--- config.mk ---
export PLATFORM = ihp-sg13g2
export DESIGN_NAME = conv_out_wr_seq
export DESIGN_NICKNAME = d
export VERILOG_FILES = /design/src/rtl/conv_out_wr_seq.sv
export SDC_FILE = /design/constraint.sdc
export NUM_CORES = 1
export LEC_CHECK = 0
export BUFFER_PORTS_ARGS = -buffer_cell sg13g2_buf_2
export CORE_MARGIN = 20
export CORE_UTILIZATION = 40
export CTS_CLUSTER_DIAMETER = 80
export DETAILED_ROUTE_END_ITERATION = 16
export SLEW_MARGIN = 20
export SYNTH_ARGS = -nofsm -noshare
export SYNTH_HDL_FRONTEND = slang
export SYNTH_SLANG_ARGS = --single-unit
--- constraint.sdc ---
create_clock -name clk -period 1.8 [get_ports clk]
set_clock_uncertainty 0.15 [all_clocks]
set_input_delay 0.18 -clock clk [delete_from_list [all_inputs] [get_ports clk]]
set_output_delay 0.18 -clock clk [all_outputs]
set_load 0.1 [all_outputs]
--- src/rtl/conv_out_wr_seq.sv ---
// Row sequencer feeding dram_wr: splits the conv output stream into rows, one dram_wr transfer per row.
// Optional watchdog in WAIT_DONE is enabled by defining CONV_WR_TIMEOUT_EN.
module conv_out_wr_seq #(
  parameter int ADDR_WIDTH  = 15,
  parameter int SIZE_WIDTH  = 17,
  parameter int DATA_WIDTH  = 16,
  parameter int ROW_WIDTH   = 10,
  parameter int TIMEOUT_CYC = 65535
) (
  input  logic                  clk,
  input  logic                  rst_n,
  input  logic                  start,
  input  logic [ADDR_WIDTH-1:0] cfg_base_addr,
  input  logic [ADDR_WIDTH-1:0] cfg_stride,
  input  logic [SIZE_WIDTH-1:0] cfg_row_len,
  input  logic [ROW_WIDTH-1:0]  cfg_num_rows,
  input  logic                  s_valid,
  input  logic [DATA_WIDTH-1:0] s_data,
  output logic                  s_ready,
  output logic                  wr_go,
  output logic [ADDR_WIDTH-1:0] wr_start_addr,
  output logic [SIZE_WIDTH-1:0] wr_size,
  output logic                  wr_en,
  output logic [DATA_WIDTH-1:0] wr_data,
  input  logic                  wr_ready,
  input  logic                  wr_done,
  output logic                  busy,
  output logic                  done,
  output logic [ROW_WIDTH-1:0]  rows_done,
  output logic                  err,
  output logic [2:0]            dbg_state
);

  // Stream handshake: an element moves when s_valid & s_ready in the same cycle;
  // s_ready is only ever high in STREAM while dram_wr is ready and the row is not yet full.
  typedef enum logic [2:0] {
    S_IDLE      = 3'd0,
    S_ISSUE     = 3'd1,
    S_ARM       = 3'd2,
    S_STREAM    = 3'd3,
    S_WAIT_DONE = 3'd4,
    S_FIN       = 3'd5
  } state_t;

  localparam logic [SIZE_WIDTH-1:0] SIZE_ONE = SIZE_WIDTH'(1);
  localparam logic [ROW_WIDTH-1:0]  ROW_ONE  = ROW_WIDTH'(1);

  state_t                state;
  logic [ADDR_WIDTH-1:0] addr;
  logic [ADDR_WIDTH-1:0] stride_q;
  logic [ROW_WIDTH-1:0]  num_rows_q;
  logic [ROW_WIDTH-1:0]  row;
  logic [SIZE_WIDTH-1:0] beats_left;
  logic                  done_q;
  logic                  row_end;
  logic [ADDR_WIDTH-1:0] next_addr;

`ifdef CONV_WR_TIMEOUT_EN
  localparam logic [15:0] WD_LAST = 16'(TIMEOUT_CYC - 1);
  logic [15:0] wd_cnt;
`else
  assign err = 1'b0;
`endif

  assign s_ready   = (state == S_STREAM) && wr_ready && (beats_left != '0);
  assign wr_en     = s_valid && s_ready;
  assign wr_data   = (state == S_STREAM) ? s_data : '0;
  assign dbg_state = state;
  // done level from dram_wr persists across rows, so only its rising edge ends a row
  assign row_end   = wr_done && !done_q;
  assign next_addr = addr + stride_q;

  always_ff @(posedge clk or negedge rst_n) begin
    if (!rst_n) begin
      state         <= S_IDLE;
      addr          <= '0;
      stride_q      <= '0;
      num_rows_q    <= '0;
      row           <= '0;
      beats_left    <= '0;
      done_q        <= 1'b0;
      wr_go         <= 1'b0;
      wr_start_addr <= '0;
      wr_size       <= '0;
      busy          <= 1'b0;
      done          <= 1'b0;
      rows_done     <= '0;
`ifdef CONV_WR_TIMEOUT_EN
      err           <= 1'b0;
      wd_cnt        <= '0;
`endif
    end else begin
      done_q <= wr_done;
      wr_go  <= 1'b0;
      done   <= 1'b0;
      case (state)
        S_IDLE: begin
          if (start) begin
            busy       <= 1'b1;
            row        <= '0;
            rows_done  <= '0;
            addr       <= cfg_base_addr;
            stride_q   <= cfg_stride;
            num_rows_q <= cfg_num_rows;
            wr_size    <= cfg_row_len;
`ifdef CONV_WR_TIMEOUT_EN
            err        <= 1'b0;
`endif
            if (cfg_row_len == '0 || cfg_num_rows == '0) begin
              state <= S_FIN;
            end else begin
              wr_go         <= 1'b1;
              wr_start_addr <= cfg_base_addr;
              state         <= S_ISSUE;
            end
          end
        end
        S_ISSUE: begin
          beats_left <= wr_size;
          state      <= S_ARM;
        end
        S_ARM: begin
          state <= S_STREAM;
        end
        S_STREAM: begin
`ifdef CONV_WR_TIMEOUT_EN
          wd_cnt <= '0;
`endif
          if (wr_en) begin
            beats_left <= beats_left - SIZE_ONE;
            if (beats_left == SIZE_ONE) state <= S_WAIT_DONE;
          end
        end
        S_WAIT_DONE: begin
          if (row_end) begin
            rows_done <= rows_done + ROW_ONE;
            row       <= row + ROW_ONE;
            addr      <= next_addr;
            if (row + ROW_ONE == num_rows_q) begin
              state <= S_FIN;
            end else begin
              wr_go         <= 1'b1;
              wr_start_addr <= next_addr;
              state         <= S_ISSUE;
            end
          end
`ifdef CONV_WR_TIMEOUT_EN
          else if (wd_cnt == WD_LAST) begin
            err   <= 1'b1;
            done  <= 1'b1;
            busy  <= 1'b0;
            state <= S_IDLE;
          end else begin
            wd_cnt <= wd_cnt + 16'd1;
          end
`endif
        end
        S_FIN: begin
          done  <= 1'b1;
          busy  <= 1'b0;
          state <= S_IDLE;
        end
        default: state <= S_IDLE;
      endcase
    end
  end

endmodule

==> results.sh, run 1 <==
export IMPL_run_status="finished, violations left"
export IMPL_violations="max-fanout violations, negative setup slack"
export IMPL_comb_power_share_pct=40.4
export IMPL_antennaDiodeCount=0
export IMPL_gp_congestion=0.583
export IMPL_post_route_util_pct=57.8
export IMPL_max_cap_violations=0
export IMPL_hold_path_class="input pin to async pin"
export IMPL_ant_nets=0
export IMPL_required_ns=1.90
export IMPL_max_freq_mhz=543
export IMPL_tapCellCount=0
export IMPL_clock_latency_ns=0.37
export IMPL_wl_metal4_um=476
export IMPL_cts_sinks=116
export IMPL_grt_max_degree=17
export IMPL_drt_metal2_wl_um=14800
export IMPL_drv_fanout=1
export IMPL_wl_per_cell_um=26.7
export IMPL_synth_top_area_share_pct=48.3
export IMPL_avgSynthCellArea_um2=16.9
export IMPL_io_pins=146
export IMPL_place_hpwl_um=20400
export IMPL_cts_made_buffers=49
export IMPL_synth_seq_cells=116
export IMPL_start_util_pct=41.3
export IMPL_wl_metal3_um=12300
export IMPL_grt_usage_pct=8.15
export IMPL_setup_viol_count_final=2
export IMPL_drcViolationCount=0
export IMPL_crit_fanout=4
export IMPL_area_growth_pct=39.9
export IMPL_ys_warnings_count=1
export IMPL_end_kind="register"
export IMPL_nets=1104
export IMPL_vias=6039
export IMPL_antenna_found_initial=0
export IMPL_first_pass_iters=4
export IMPL_p_leak_nw=897
export IMPL_min_period_over_period_pct=102
export IMPL_ir_drop_mv=15.3
export IMPL_p_switching_mw=5.67
export IMPL_crit_arrival_ns=1.94
export IMPL_synth_net_count=775
export IMPL_power_frac_clock_pct=23.5
export IMPL_grt_pass1_vias=6176
export IMPL_tightest_slew_ns=0.368
export IMPL_synth_seq_area_share_pct=48.3
export IMPL_synth_ff_type="dfrbpq_1"
export IMPL_h_tree_depth=5
export IMPL_portBuffers=144
export IMPL_layout_min_cycle_time_ns=1.84
export IMPL_post_place_ws_ns=-0.206
export IMPL_die_w_um=212
export IMPL_overflow=0
export IMPL_cpMaxStageDelayCell="a221oi_1"
export IMPL_core_um2=28500
export IMPL_drt_first_iter_violations=282
export IMPL_p_per_area_nw_per_um2=956
export IMPL_p_sw_share_pct=36.0
export IMPL_path_clk_slew_ns=0.02
export IMPL_tritoncts="built"
export IMPL_drt_wl_total_um=27700
export IMPL_synth_area_leader_cell="dfrbpq_1"
export IMPL_slowest_delay_ns=0.18
export IMPL_worstPathCellList="or2_2, nand3_1, nand4_1, a221oi_1, buf_2, nor4_2, nor3_2, a21oi_2, a21oi_2, buf_1, nand4_1, nand3_1"
export IMPL_path_class="register to register"
export IMPL_layout_setup_ws_ns=-0.0425
export IMPL_netlist_top_cells_area="dfrbpq_1 48%, mux2_1 9.4%, o21ai_1 6.6%, nand2_1 3.3%, a21oi_1 3.2%"
export IMPL_die_area_um2=44700
export IMPL_p_int_mw=10.1
export IMPL_top_layer="Metal5"
export IMPL_clockBufferDepth=3
export IMPL_holdWs_ns=0.0657
export IMPL_synth_area_um2=11800
export IMPL_grt_first_pass_wirelength_um=42100
export IMPL_syn_instance_count=696
export IMPL_clockRootBuffer="buf_8"
export IMPL_worst_setup_path_start_kind="register"
export IMPL_power_frac_seq_pct=36.1
export IMPL_slew_violations=0
export IMPL_placementRows=44
export IMPL_rsz0062_at_grt="yes"
export IMPL_via_per_inst=5.83
export IMPL_max_slew_margin_pct=85.3
export IMPL_finalHoldViolations=0
export IMPL_fp_dieH_um=212
export IMPL_p_total_mw=15.7
export IMPL_synth_distinct_cells=36
export IMPL_drive_gt1_share_pct=24.4
==> stage by stage <==
stage	instance area (µm²)	TNS, ns	cells
floorplan	11900	-3.88	696
global placement	13600	-2.41	904
CTS	16300	-0.00961	1025
detailed placement	13600	-2.65	904
finish	16500	-0.0508	1035
global route	16500	-1.27	1035
==> sequential cells by signal (all words and copies together), names as in the netlist <==
signal / flops
dbg_state: 3
busy: 1
wr_size: 17
done: 1
rows_done: 10
wr_start_addr: 15
wr_go: 1
row: 10
addr: 15
done_q: 1
beats_left: 17
stride_q: 15
num_rows_q: 10
==> final timing paths <==
| check | end | slack, ns | startpoint | cells after the start |
|---|---|---|---|---|
| setup / recovery | addr[14] | -0.04 | stride_q[6] | 12 |
| hold / removal | wr_size[2] | 0.07 | rst_n | 2 |
| setup reg to reg | addr[14] | -0.04 | stride_q[6] | 12 |
| hold reg to reg | wr_start_addr[11] | 0.14 | wr_start_addr[11] | 2 |
| max in group asynchronous | row[8] | 1.03 | rst_n | 3 |
| min in group clk | beats_left[16] | 0.07 | s_valid | 6 |
==> area by class of cell <==
cell class	count	area (µm²)
tie	1	7.26
timing repair buffer	334	3550
inverter	24	136
fill	1477	12000
clock inverter	12	65.3
multi-input combinational	499	5520
clock buffer	49	1500
sequential	116	5700
==> Yosys cell counts, types with 2 or more instances <==
master,instances
a21o_1,10
a21oi_1,42
a21oi_2,2
a22oi_1,17
and2_1,37
and3_1,6
and4_1,2
buf_1,33
buf_2,9
buf_4,9
buf_8,5
dfrbpq_1,116
inv_1,23
mux2_1,61
nand2_1,54
nand2b_1,9
nand3_1,24
nand3b_1,5
nand4_1,11
nor2_1,39
nor2b_1,6
nor3_1,17
nor4_1,16
o21ai_1,85
or2_1,4
or4_1,2
xnor2_1,26
xor2_1,18
==> worst max-delay path, delay by kind of cell, from the launching register on <==
kind	cells	cell delay [ns]
compound gates	3	0.43
flops	1	0.17
buf+inv	2	0.22
simple gates	7	0.75
==> logic make-up (layout without fill, tap and decap cells) <==
logic type / Yosys count / count (layout) / synth area share, %
other cells: 1 / 1 / 0.0617
xor+xnor: 44 / 44 / 5.43
compound gates: 157 / 157 / 12.8
mux: 61 / 61 / 9.40
flops: 116 / 116 / 48.3
simple gates: 237 / 237 / 18.1
buf+inv: 80 / 419 / 5.97
==> per-layer routing <==
metal   vias to the layer above  track usage [%]
Metal5                        -                0
Metal4                        6           0.0495
Metal3                      102             13.2
Metal2                     2749             20.2
Metal1                     3182                -
==> repair_timing <==
| item | CTS | global route |
|---|---|---|
| hold endpoints to repair | 73 | 0 |
| hold buffers | 59 | 0 |
| setup buffers | 1 | 10 |
| resized for setup | 13 | 25 |
| setup endpoints to repair | 17 | 40 |
| pin swaps | 6 | 22 |
| cloned | 0 | 0 |
==> placed cells by master, fill, tap and decap left out, types with 2 or more instances in the layout <==
cell	instances
buf_2	145
dlygate4sd3_1	59
mux2_1	61
inv_1	35
dfrbpq_2	7
nor3_1	14
xnor2_1	26
nand2_1	51
buf_1	109
a21o_1	10
nor2b_2	2
nor2b_1	4
and2_1	36
buf_16	18
nor2_2	3
nor4_2	6
nor2_1	36
or2_1	4
nand3_1	24
and4_1	2
o21ai_1	85
nand2b_1	9
nor3_2	4
buf_8	45
a21oi_2	8
or4_1	2
nand2_2	3
nand3b_1	5
nand4_1	11
and3_1	5
dfrbpq_1	109
buf_4	7
xor2_1	18
a21oi_1	36
a22oi_1	17
nor4_1	11
==> power by group through the flow <==
| stage | Combinational, mW | Clock, mW | Sequential, mW |
|---|---|---|---|
| detailed placement | 5.98 | 0 | 5.68 |
| finish | 6.37 | 3.70 | 5.68 |
| global placement | 5.93 | 0 | 5.66 |
| floorplan | 3.48 | 0 | 6.90 |
| CTS | 6.15 | 3.71 | 5.66 |
| global route | 6.82 | 3.84 | 5.81 |
Power figures use the tool's default switching activity.
==> run 2, diff against run 1 <==
--- a/config.mk
+++ b/config.mk
@@ -10,6 +10,7 @@
 export CORE_UTILIZATION = 40
 export CTS_CLUSTER_DIAMETER = 80
 export DETAILED_ROUTE_END_ITERATION = 16
+export RECOVER_POWER = 50
 export SLEW_MARGIN = 20
 export SYNTH_ARGS = -nofsm -noshare
 export SYNTH_HDL_FRONTEND = slang
==> run 2 against run 1 <==
Net effect:
- fmax fell by 0.34%
- non-clock buffer count did not move
- count of clock-buffer cells in the layout did not move
- die area did not move
- global-route usage did not move
- worst setup slack got worse by 0.0063 ns
- the flow still finishes with violations (max-fanout violations, negative setup slack)
- worst hold slack improved by 0.0075 ns
- sequential share of layout area rose by 0.084 points
- via count barely moved
- first-iteration DRC count fell by 5.3%
- critical endpoint unchanged
- routed wire length rose by 0.10%
==> results.sh, run 2 (synthesized netlist as in run 1, its figures left out) <==
export IMPL_slowest_delay_ns=0.18
export IMPL_holdWs_ns=0.0731
export IMPL_layout_min_cycle_time_ns=1.85
export IMPL_finalHoldViolations=0
export IMPL_path_class="register to register"
export IMPL_rsz0062_at_grt="yes"
export IMPL_fp_dieH_um=212
export IMPL_cpMaxStageDelayCell="a221oi_1"
export IMPL_cts_sinks=116
export IMPL_post_place_ws_ns=-0.206
export IMPL_place_hpwl_um=20400
export IMPL_grt_pass1_vias=6176
export IMPL_clockBufferDepth=3
export IMPL_whs_path_depth=6
export IMPL_tightest_slew_ns=0.439
export IMPL_path_delay_family="simple AND/OR/NAND/NOR gates"
export IMPL_crit_buf_inv=2
export IMPL_path_depth=12
export IMPL_min_period_over_period_pct=103
export IMPL_area_growth_pct=39.6
export IMPL_setup_viol_count_final=3
export IMPL_hold_path_class="input pin to register"
export IMPL_r2r_start="stride_q[6]"
export IMPL_hold_start="s_valid"
export IMPL_finalInstanceArea_um2=16400
export IMPL_top_regs="beats_left x17, wr_size x17"
export IMPL_tritoncts="built"
export IMPL_tapCellCount=0
export IMPL_antenna_found_initial=0
export IMPL_max_slew_margin_pct=82.5
export IMPL_die_w_um=212
export IMPL_cts_made_buffers=49
export IMPL_clock_latency_ns=0.37
export IMPL_wl_metal3_um=12400
export IMPL_slew_violations=0
export IMPL_vias=6045
export IMPL_final_cell_mix="133 x buf_1, 121 x buf_2, 110 x dfrbpq_1"
export IMPL_grt_first_pass_wirelength_um=42100
export IMPL_layout_setup_ws_ns=-0.0488
export IMPL_drt_wl_total_um=27700
export IMPL_required_ns=1.90
export IMPL_core_um2=28500
export IMPL_fillerInstances=1491
export IMPL_drt_metal2_wl_um=15000
export IMPL_io_pins=146
export IMPL_final_common_cell="buf_1"
export IMPL_grt_max_degree=17
export IMPL_portBuffers=144
export IMPL_end_kind="register"
export IMPL_ant_nets=0
export IMPL_ir_drop_mv=15.3
export IMPL_antennaDiodeCount=0
export IMPL_rr_worst_depth=12
export IMPL_worst_setup_path_start_kind="register"
export IMPL_drt_first_iter_violations=267
export IMPL_p_leak_nw=897
export IMPL_gp_congestion=0.583
export IMPL_crit_arrival_ns=1.94
export IMPL_path_clk_slew_ns=0.02
export IMPL_start_util_pct=41.3
export IMPL_max_freq_mhz=541
export IMPL_wl_metal4_um=269
export IMPL_drive_gt1_share_pct=22.0
export IMPL_nets=1104
export IMPL_violations="max-fanout violations, negative setup slack"
export IMPL_grt_usage_pct=8.15
export IMPL_run_status="finished, violations left"
export IMPL_postPlaceCellArea_um2=13600
export IMPL_h_tree_depth=5
export IMPL_worstPathCellList="or2_2, nand3_1, nand4_1, a221oi_1, buf_2, nor4_2, nor3_2, a21oi_2, a21oi_2, buf_1, nand4_1, nand3_1"
export IMPL_p_per_area_nw_per_um2=955
export IMPL_via_per_inst=5.84
export IMPL_startpoint="stride_q[6]"
export IMPL_overflow=0
export IMPL_max_cap_violations=0
export IMPL_wl_per_cell_um=26.8
export IMPL_crit_fanout=4
export IMPL_drcViolationCount=0
export IMPL_placementRows=44
export IMPL_clockRootBuffer="buf_8"
export IMPL_first_pass_iters=4
export IMPL_die_area_um2=44700
export IMPL_drv_fanout=1
[run 2: cell types whose count changed in the layout (fill, tap and decap cells not counted)]
cell / delta
dfrbpq_1: +1
dfrbpq_2: -1
buf_2: -24
buf_1: +24
[run 2: what timing repair did]
| action | 4_1_cts | 5_1_grt |
|---|---|---|
| gates resized for setup | 13 | 25 |
| pin swaps | 6 | 22 |
| endpoints found under the setup margin | 17 | 40 |
| hold buffers | 59 | 0 |
| endpoints found under the hold margin | 73 | 0 |
| cloned | 0 | 0 |
| setup buffers | 1 | 10 |
[run 2: metal layers]
metal   track usage, %  vias to the layer above  part of all wire (%)
Metal2            20.2                     2778                    54
Metal3            13.2                       79                    45
Metal4          0.0495                        6                  0.97
Metal5               0                        -                 0.051
Metal1               -                     3182                     -
[run 2: area by class of cell]
cell class | instances | area (µm²) | share of cell area, %
inverter | 24 | 136 | 0.828
sequential | 116 | 5690 | 34.7
multi-input combinational | 499 | 5520 | 33.6
tie | 1 | 7.26 | 0.0442
clock inverter | 12 | 65.3 | 0.398
timing repair buffer | 334 | 3500 | 21.3
clock buffer | 49 | 1500 | 9.16
[run 2: metrics by stage]
stage	util [%]	TNS, ns	std cells	total power [mW]
final	57.6	-0.0574	1035	15.7
after global routing	57.6	-1.47	1035	16.4
after CTS	57.1	-0.00961	1025	15.5
after detailed placement	47.9	-2.65	904	11.7
after global placement	47.9	-2.41	904	11.6
after floorplan	-	-3.88	696	10.4
[run 2: tightest hold or removal path: stages]
cell	delay [ns]
buf_2	0.06
nand2_2	0.07
nor4_1	0.05
nor2b_1	0.06
o21ai_1	0.07
o21ai_1	0.04
[run 2: final timing paths]
path | endpoint | slack (ns)
max | addr[14] | -0.05
max reg2reg | addr[14] | -0.05
min in group asynchronous | wr_size[2] | 0.14
max in group asynchronous | row[8] | 0.95
min | beats_left[16] | 0.07
min reg2reg | wr_start_addr[11] | 0.14
[run 2: power by group]
part / total [mW] / internal (mW) / switching [mW]
combinational: 6.32 / 2.35 / 3.97
clock: 3.70 / 2.65 / 1.05
sequential: 5.67 / 5.03 / 0.648
total: 15.7 / 10.0 / 5.67
